[config.mk]
export PLATFORM = ihp-sg13g2
export DESIGN_NAME = fwd_sched_flat
export DESIGN_NICKNAME = d
export VERILOG_FILES = /design/src/rtl/fwd_sched_pkg.sv /design/src/rtl/fwd_sched_if.sv /design/src/rtl/fwd_match.sv /design/src/rtl/fwd_sched.sv /design/src/flat_wrapper.sv
export SDC_FILE = /design/constraint.sdc
export NUM_CORES = 1
export LEC_CHECK = 0
export BUFFER_PORTS_ARGS = -buffer_cell sg13g2_buf_2
export CAP_MARGIN = 20
export CORE_UTILIZATION = 47
export DETAILED_ROUTE_END_ITERATION = 8
export MAX_ROUTING_LAYER = Metal4
export PLACE_DENSITY = 0.75
export SYNTH_ARGS = -nofsm -noshare
export SYNTH_HDL_FRONTEND = slang
export SYNTH_SLANG_ARGS = --single-unit
[constraint.sdc]
create_clock -name clk -period 1.3 [get_ports clk]
set_clock_uncertainty 0.2 [all_clocks]
set_input_delay 0.065 -clock clk [delete_from_list [all_inputs] [get_ports clk]]
set_output_delay 0.065 -clock clk [all_outputs]
set_load 0.05 [all_outputs]
[src/rtl/fwd_sched_pkg.sv]
// fwd_sched_pkg: shared types and constants for the EXE-stage forwarding scheduler.
package fwd_sched_pkg;
    localparam int REG_AW = 4;

    localparam logic [1:0] SEL_REG = 2'b00;
    localparam logic [1:0] SEL_MEM = 2'b01;
    localparam logic [1:0] SEL_WB  = 2'b10;

    typedef struct packed {
        logic              valid;
        logic [REG_AW-1:0] dest;
        logic              wb_en;
        logic              mem_r_en;
    } slot_t;
endpackage

[src/rtl/fwd_sched_if.sv]
// fwd_sched_if: ID-stage request and hazard/select response bundle for fwd_sched.
interface fwd_sched_if #(parameter int CNT_W = 16);
    import fwd_sched_pkg::*;
    logic              Forward_EN;
    logic              freeze;
    logic              flush;
    logic              ID_Valid;
    logic [REG_AW-1:0] ID_Src1;
    logic [REG_AW-1:0] ID_Src2;
    logic              ID_Use_Src1;
    logic              ID_Two_Src;
    logic [REG_AW-1:0] ID_Dest;
    logic              ID_WB_EN;
    logic              ID_MEM_R_EN;
    logic              Hazard;
    logic [1:0]        Sel_src1;
    logic [1:0]        Sel_src2;
    logic [CNT_W-1:0]  Stall_Cnt;

    modport master (
        output Forward_EN, freeze, flush, ID_Valid, ID_Src1, ID_Src2, ID_Use_Src1,
               ID_Two_Src, ID_Dest, ID_WB_EN, ID_MEM_R_EN,
        input  Hazard, Sel_src1, Sel_src2, Stall_Cnt
    );
    modport slave (
        input  Forward_EN, freeze, flush, ID_Valid, ID_Src1, ID_Src2, ID_Use_Src1,
               ID_Two_Src, ID_Dest, ID_WB_EN, ID_MEM_R_EN,
        output Hazard, Sel_src1, Sel_src2, Stall_Cnt
    );
endinterface

[src/rtl/fwd_match.sv]
// fwd_match: compares one ID source against the EXE and MEM scoreboard slots.
module fwd_match
    import fwd_sched_pkg::*;
(
    input  logic [REG_AW-1:0] src,
    input  logic              use_src,
    input  slot_t             e,
    input  slot_t             m,
    output logic              match_e,
    output logic              match_m,
    output logic              load
);
    assign match_e = use_src & e.valid & e.wb_en & (e.dest == src);
    assign match_m = use_src & m.valid & m.wb_en & (m.dest == src);
    assign load    = match_e & e.mem_r_en;
endmodule

[src/rtl/fwd_sched.sv]
// fwd_sched: EXE operand forwarding selects, load-use/no-forward hazard detection and
// stall counting. The WB stage needs no slot: the register file writes through.
module fwd_sched
    import fwd_sched_pkg::*;
#(
    parameter int CNT_W = 16
) (
    input logic        clk,
    input logic        rst,
    fwd_sched_if.slave bus
);
    slot_t            e, m;
    logic [1:0]       sel1, sel2, nsel1, nsel2;
    logic [CNT_W-1:0] cnt;
    logic             me1, mm1, ld1, me2, mm2, ld2, hazard, kill;

    fwd_match u_src1 (
        .src(bus.ID_Src1), .use_src(bus.ID_Valid & bus.ID_Use_Src1), .e(e), .m(m),
        .match_e(me1), .match_m(mm1), .load(ld1)
    );
    fwd_match u_src2 (
        .src(bus.ID_Src2), .use_src(bus.ID_Valid & bus.ID_Two_Src), .e(e), .m(m),
        .match_e(me2), .match_m(mm2), .load(ld2)
    );

    always_comb begin
        hazard = ~bus.flush & (bus.Forward_EN ? (ld1 | ld2) : (me1 | mm1 | me2 | mm2));
        kill   = hazard | bus.flush | ~bus.ID_Valid;
        // newest producer (EXE) takes priority over MEM
        nsel1  = (kill | ~bus.Forward_EN) ? SEL_REG : me1 ? SEL_MEM : mm1 ? SEL_WB : SEL_REG;
        nsel2  = (kill | ~bus.Forward_EN) ? SEL_REG : me2 ? SEL_MEM : mm2 ? SEL_WB : SEL_REG;
    end

    always_ff @(posedge clk or negedge rst) begin
        if (!rst) begin
            e    <= '0;
            m    <= '0;
            sel1 <= SEL_REG;
            sel2 <= SEL_REG;
            cnt  <= '0;
        end else if (!bus.freeze) begin
            m    <= e;
            e    <= kill ? '0 : '{valid: 1'b1, dest: bus.ID_Dest, wb_en: bus.ID_WB_EN,
                                  mem_r_en: bus.ID_MEM_R_EN};
            sel1 <= nsel1;
            sel2 <= nsel2;
            if (hazard && cnt != '1)
                cnt <= cnt + CNT_W'(1);
        end
    end

    assign bus.Hazard    = hazard;
    assign bus.Sel_src1  = sel1;
    assign bus.Sel_src2  = sel2;
    assign bus.Stall_Cnt = cnt;
endmodule

[src/flat_wrapper.sv]
// flat-port wrapper written by rule: the top's interface ports become plain ports
module fwd_sched_flat import fwd_sched_pkg::*;
#(
    parameter int CNT_W = 16
)
  (clk, rst, bus_Forward_EN, bus_freeze, bus_flush, bus_ID_Valid, bus_ID_Src1, bus_ID_Src2, bus_ID_Use_Src1, bus_ID_Two_Src, bus_ID_Dest, bus_ID_WB_EN, bus_ID_MEM_R_EN, bus_Hazard, bus_Sel_src1, bus_Sel_src2, bus_Stall_Cnt);
  fwd_sched_if #(.CNT_W(CNT_W)) bus_i ();
  input logic clk;
  input logic rst;
  input wire logic [$bits(bus_i.Forward_EN)-1:0] bus_Forward_EN;
  input wire logic [$bits(bus_i.freeze)-1:0] bus_freeze;
  input wire logic [$bits(bus_i.flush)-1:0] bus_flush;
  input wire logic [$bits(bus_i.ID_Valid)-1:0] bus_ID_Valid;
  input wire logic [$bits(bus_i.ID_Src1)-1:0] bus_ID_Src1;
  input wire logic [$bits(bus_i.ID_Src2)-1:0] bus_ID_Src2;
  input wire logic [$bits(bus_i.ID_Use_Src1)-1:0] bus_ID_Use_Src1;
  input wire logic [$bits(bus_i.ID_Two_Src)-1:0] bus_ID_Two_Src;
  input wire logic [$bits(bus_i.ID_Dest)-1:0] bus_ID_Dest;
  input wire logic [$bits(bus_i.ID_WB_EN)-1:0] bus_ID_WB_EN;
  input wire logic [$bits(bus_i.ID_MEM_R_EN)-1:0] bus_ID_MEM_R_EN;
  output wire logic [$bits(bus_i.Hazard)-1:0] bus_Hazard;
  output wire logic [$bits(bus_i.Sel_src1)-1:0] bus_Sel_src1;
  output wire logic [$bits(bus_i.Sel_src2)-1:0] bus_Sel_src2;
  output wire logic [$bits(bus_i.Stall_Cnt)-1:0] bus_Stall_Cnt;
  assign bus_i.Forward_EN = bus_Forward_EN;
  assign bus_i.freeze = bus_freeze;
  assign bus_i.flush = bus_flush;
  assign bus_i.ID_Valid = bus_ID_Valid;
  assign bus_i.ID_Src1 = bus_ID_Src1;
  assign bus_i.ID_Src2 = bus_ID_Src2;
  assign bus_i.ID_Use_Src1 = bus_ID_Use_Src1;
  assign bus_i.ID_Two_Src = bus_ID_Two_Src;
  assign bus_i.ID_Dest = bus_ID_Dest;
  assign bus_i.ID_WB_EN = bus_ID_WB_EN;
  assign bus_i.ID_MEM_R_EN = bus_ID_MEM_R_EN;
  assign bus_Hazard = bus_i.Hazard;
  assign bus_Sel_src1 = bus_i.Sel_src1;
  assign bus_Sel_src2 = bus_i.Sel_src2;
  assign bus_Stall_Cnt = bus_i.Stall_Cnt;
  fwd_sched #(.CNT_W(CNT_W)) u_core (.clk(clk), .rst(rst), .bus(bus_i));
endmodule
Yosys cells after proc, flatten, opt, wreduce, memory -nomap -nowiden. Index checks and enable logic that the tools add are counted. Widths: inputs -> output; s select.

$add $sub $neg: 1. Equal/unequal tests: 5. Muxes and demuxes: 8. Bitwise logic cells: 28. Reduce and logical (&&, ||, !) cells: 2.

Operator list (number): $and 1x1->1 (17); $add 16x1->16 const B (1); $eq 4x4->1 (4); $ne 16x16->1 const B (1); $mux 2 (6); $mux 7 (1); $or 1x1->1 (7); $not 1->1 (4); $reduce_and 2->1 (1); $logic_and 1x1->1 (1); $mux 1 (1).

Register bits: 33. Input port bits: 22. Logic and storage cells: 54.

Longest topological paths before layout.
Word-level depth: 13. Mapped depth: 7.

Modules after synthesis. Synthesis repeated with hierarchy kept, for this count alone.

Cells, all modules: 165. Area, all modules: 3153.4 sq um.

Modules (own cells, without submodules): fwd_sched (times used 1, cells an instance 135, area an instance 2779.6 sq um, sequential area each 1665.6 sq um); fwd_match (times used 2, cells an instance 15, area an instance 186.9 sq um, sequential area each 0.0 sq um).

Worst setup path after synthesis. OpenSTA, ideal clock, no wires.

Path type: register to register. Start: register u_core.cnt[0] (netlist: u_core.bus.Stall_Cnt[0]). End: register u_core.cnt[12] (netlist: u_core.bus.Stall_Cnt[12]). Library setup time: 130 ps. Data arrival time: 1209 ps. Required time: 970 ps. Path slack: -239 ps. Stages on the path, launching flop included: 7. Cells stage by stage: dfrbpq_1 > and4_1 > and4_1 > nand4_1 > inv_2 > nand4_1 > xnor2_1.

Longest elaborated chain between the ends: 3.

Ends and longest elaborated chain: start, declared (line fwd_sched.sv:14) `logic [CNT_W-1:0] cnt;`; start signal, assigned (line fwd_sched.sv:48) `cnt <= cnt + CNT_W'(1);`; branches (longest 3 deep; another with $add 16x1->16).

Several ways; the timed one is not identified. A chain may end at the register's enable or synchronous reset.

Final worst setup path.
Start: register u_core.e[6] (netlist name). End: register u_core.cnt[3] (netlist: u_core.bus.Stall_Cnt[3]).

Longest elaborated chain between the ends: 10.

Ends and longest elaborated chain: $and 1x1->1 (3 in a row) (line fwd_match.sv:13) `assign match_e = use_src & e.valid & e.wb_en & (e.dest == src);`; $or 1x1->1 (3 in a row) (line fwd_sched.sv:27) `hazard = ~bus.flush & (bus.Forward_EN ? (ld1 | ld2) : (me1 | mm1 | me2 | mm2));`; $mux 1 (*) (line fwd_sched.sv:27); $and 1x1->1 (*) (line fwd_sched.sv:27); $logic_and 1x1->1 (*) (line fwd_sched.sv:47) `if (hazard && cnt != '1)`; $reduce_and 2->1 (no source line) (*).

Mark *: on every way between the ends. The rest lies on a longest branch, timed or not.

==> flow_summary.toml <==
[layout]
multi_input_area_um2 = 1415
fin_cells = 311
regArea_um2 = 1642
syn_to_final_growth_pct = 44.76
fin_nets = 328
drive_gt1_frac = 0.2637
fillers = 310
n_antenna_cell = 0

[sta]
drv_fanout = 0
tns_ns = -3.337
rsz0062_at_grt = "true"
finalCriticalPeriod_ns = 1.552
hold_viol_final = 0
fin_hold_ws_ns = 0.03603
worst_pin_slew_ns = 0.2274
final_max_slew_viol_count = 0
fmax_mhz = 644.2
slew-limit-headroom = 0.9093
worst_slack_ns = -0.2522
finalCritPeriodShare = 1.194
setup-violations-final = 24

[detailed_routing]
dr_total_vias = 1677
drt_pre_antenna_iters = 4
routed_via_density = 5.392
wl_um = 6781
dr.first_iter.drc_count = 114
antenna_left = 0
drcViolationCount = 0
wl_per_cell_um = 21.80

[grt]
grt.metal2_usage = 0.1770
globalRoutemetal4Util = 0
grt_max_degree = 9
grtUsagemetal3 = 0.1090
grt_overflow = 0
track_usage = 0.09676
grt.busiest_layer = "Metal2"
grt_antenna_before_repair = 0
grt_pass1_wl_um = 10390
grt_pass1_vias = 1689

[floorplan]
die_width_um = 116.2
rows = 21
ioPinCount = 43
dieArea_um2 = 13510
taps = 0
coreArea_um2 = 6401
die_y_um = 116.2
start_util = 0.4844

[clock_tree]
htreeDepth = 3
cts_buffers = 9
cts_root_buffer = "buf_4"
cts_num_sinks = 33
cts_tree = "done"
path_clk_slew_ns = 0.04
cts_buffer_depth = 2
insertion_delay_ns = 0.22

[critical_path]
setup.worst_path.end = "u_core.bus.Stall_Cnt[3]$_DFFE_PN0P_"
required_ns = 1.20
reg2regPathDepth = 8
cp_max_fo = 7
critPathLaunchType = "register"
worstReg2RegEnd = "u_core.bus.Stall_Cnt[3]$_DFFE_PN0P_"
end_kind = "register"
crit_type = "register to register"
crit_start = "u_core.e[6]$_DFFE_PN0N_"
reg2reg_from = "u_core.e[6]$_DFFE_PN0N_"
worstPathArrival_ns = 1.45
reg2reg_slack_ns = -0.25

[min_path]
min_path_type = "input port to register"
whs_path_depth = 5

[placed_design]
pre_cts_ws_ns = -0.1613
portBuffers = 42
numPlacedInstances = 270
hpwl_um = 4964
gp_congestion = 0.6384

[power]
powerDensity_nw_per_um2 = 476.8
total_power_mw = 2.140
p_leak_nw = 149.7
peakVddDrop_v = 0.004077

[synthesis]
synth_top_cell_area_share = 0.5214
synth.area.top_cells = "dfrbpq_1 (52%), xor2_1 (8.0%), xnor2_1 (6.1%), nand2_1 (4.4%), nand3_1 (3.8%)"
synthCells = 173
yosysMostFrequentCell = "dfrbpq_1"
yosys_warnings = 1
synth_cell_type_count = 29
synth.net_count = 195
yosysSeqAreaShare = 0.5214
ys_ff_latch = 33
synthTopCellsByCount = "dfrbpq_1 (33), nand2_1 (19), xor2_1 (17)"
synth_area_um2 = 3101
synth_area_per_cell_um2 = 17.92
synth_area_leader_cell = "dfrbpq_1"
synth-main-ff-cell = "dfrbpq_1"

[status]
violations = "setup timing"
status = "complete, but fails checks"

[flow_run]
maxCapViolations = 0
area by class of cell:
class	instances	share of cell area
timing repair buffer	126	0.2688
sequential	33	0.3658
multi-input combinational	126	0.3153
clock inverter	7	0.008488
inverter	10	0.01253
clock buffer	9	0.02910
what timing repair did:
item | in CTS | in global routing
endpoints found under the setup margin | 24 | 26
pin swaps | 5 | 11
gates resized for setup | 13 | 4
hold buffers | 16 | 2
setup buffers | 3 | 4
endpoints found under the hold margin | 15 | 3
cells by family after synthesis:
kind of cell,synth area share
and+or+nand+nor,0.2112
DFF,0.5214
xor gates and xnor gates,0.1404
AOI/OAI and AO/OA,0.05732
buffers and inverters,0.03394
muxes,0.03569
per-layer routing:
metal | wire length, um | vias to the layer above | share of wire
Metal1 | - | 895 | -
Metal2 | 3634 | 743 | 0.54
Metal3 | 2882 | 39 | 0.43
Metal4 | 264 | 0 | 0.039
Metal5 | 0 | - | 0
critical path, cell delays in order, from the launching register on:
cell	delay, ns
dfrbpq_1	0.20
nand4_1	0.16
nor2_1	0.12
a22oi_1	0.13
buf_2	0.11
a21oi_2	0.13
buf_8	0.12
nand4_1	0.14
xnor2_1	0.13
placed cells by master, fill, tap and decap left out:
| cell type | Yosys | routed |
|---|---|---|
| inv_2 | 1 | 1 |
| o21ai_1 | 13 | 13 |
| nor3_1 | 9 | 5 |
| a21oi_2 | 1 | 1 |
| mux2_1 | 5 | 5 |
| and2_2 | 1 | 1 |
| and4_1 | 3 | 3 |
| nand3_1 | 13 | 13 |
| inv_1 | 9 | 16 |
| dfrbpq_2 | 0 | 14 |
| nor4_1 | 1 | 1 |
| buf_2 | 2 | 44 |
| or2_1 | 2 | 2 |
| a21o_2 | 1 | 1 |
| or3_1 | 1 | 1 |
| nor3_2 | 1 | 5 |
| a21oi_1 | 1 | 1 |
| dfrbpq_1 | 33 | 19 |
| xor2_1 | 17 | 17 |
| nand3b_1 | 1 | 1 |
| buf_4 | 0 | 9 |
| and2_1 | 3 | 3 |
| xnor2_1 | 13 | 13 |
| nand2_1 | 19 | 18 |
| nor2b_1 | 1 | 1 |
| nand2_2 | 0 | 1 |
| mux2_2 | 1 | 1 |
| dlygate4sd3_1 | 0 | 18 |
| buf_8 | 1 | 3 |
| buf_1 | 1 | 61 |
| a22oi_1 | 2 | 2 |
| nor2_1 | 8 | 7 |
| nand4_1 | 9 | 9 |
| nor2_2 | 0 | 1 |
sequential cells by signal, summed over array words and instances, names as in the netlist:
| signal | count |
|---|---|
| u_core.bus.Stall_Cnt | 16 |
| u_core.bus.Sel_src1 | 2 |
| u_core.m | 6 |
| u_core.e | 7 |
| u_core.bus.Sel_src2 | 2 |
per-stage QoR:
step	util	area [um^2]
2_1_floorplan	-	3143
3_3_place_gp	0.6077	3890
3_5_place_dp	0.6077	3890
4_1_cts	0.6888	4409
5_1_grt	0.7012	4489
6_report	0.7012	4489
report_power, final:
| group | internal, mW | switching [mW] | total, mW |
|---|---|---|---|
| clock | 0.269 | 0.250 | 0.519 |
| sequential | 1.41 | 0.0145 | 1.42 |
| combinational | 0.110 | 0.0905 | 0.201 |
worst min path at each step:
stage,start,slack (ns),to
finish,bus_Forward_EN,0.04,u_core.bus.Sel_src2[1]$_DFFE_PN0N_
global route,bus_ID_Use_Src1,0.05,u_core.bus.Sel_src1[0]$_DFFE_PN0N_
CTS,bus_freeze,-0.07,u_core.bus.Stall_Cnt[15]$_DFFE_PN0P_
detailed placement,bus_ID_Dest[2],0.04,u_core.e[4]$_DFFE_PN0N_
global placement,bus_ID_Dest[1],0.04,u_core.e[3]$_DFFE_PN0N_
floorplan,rst,-0.04,u_core.bus.Sel_src1[0]$_DFFE_PN0N_
(Power assumes the default switching activity.)
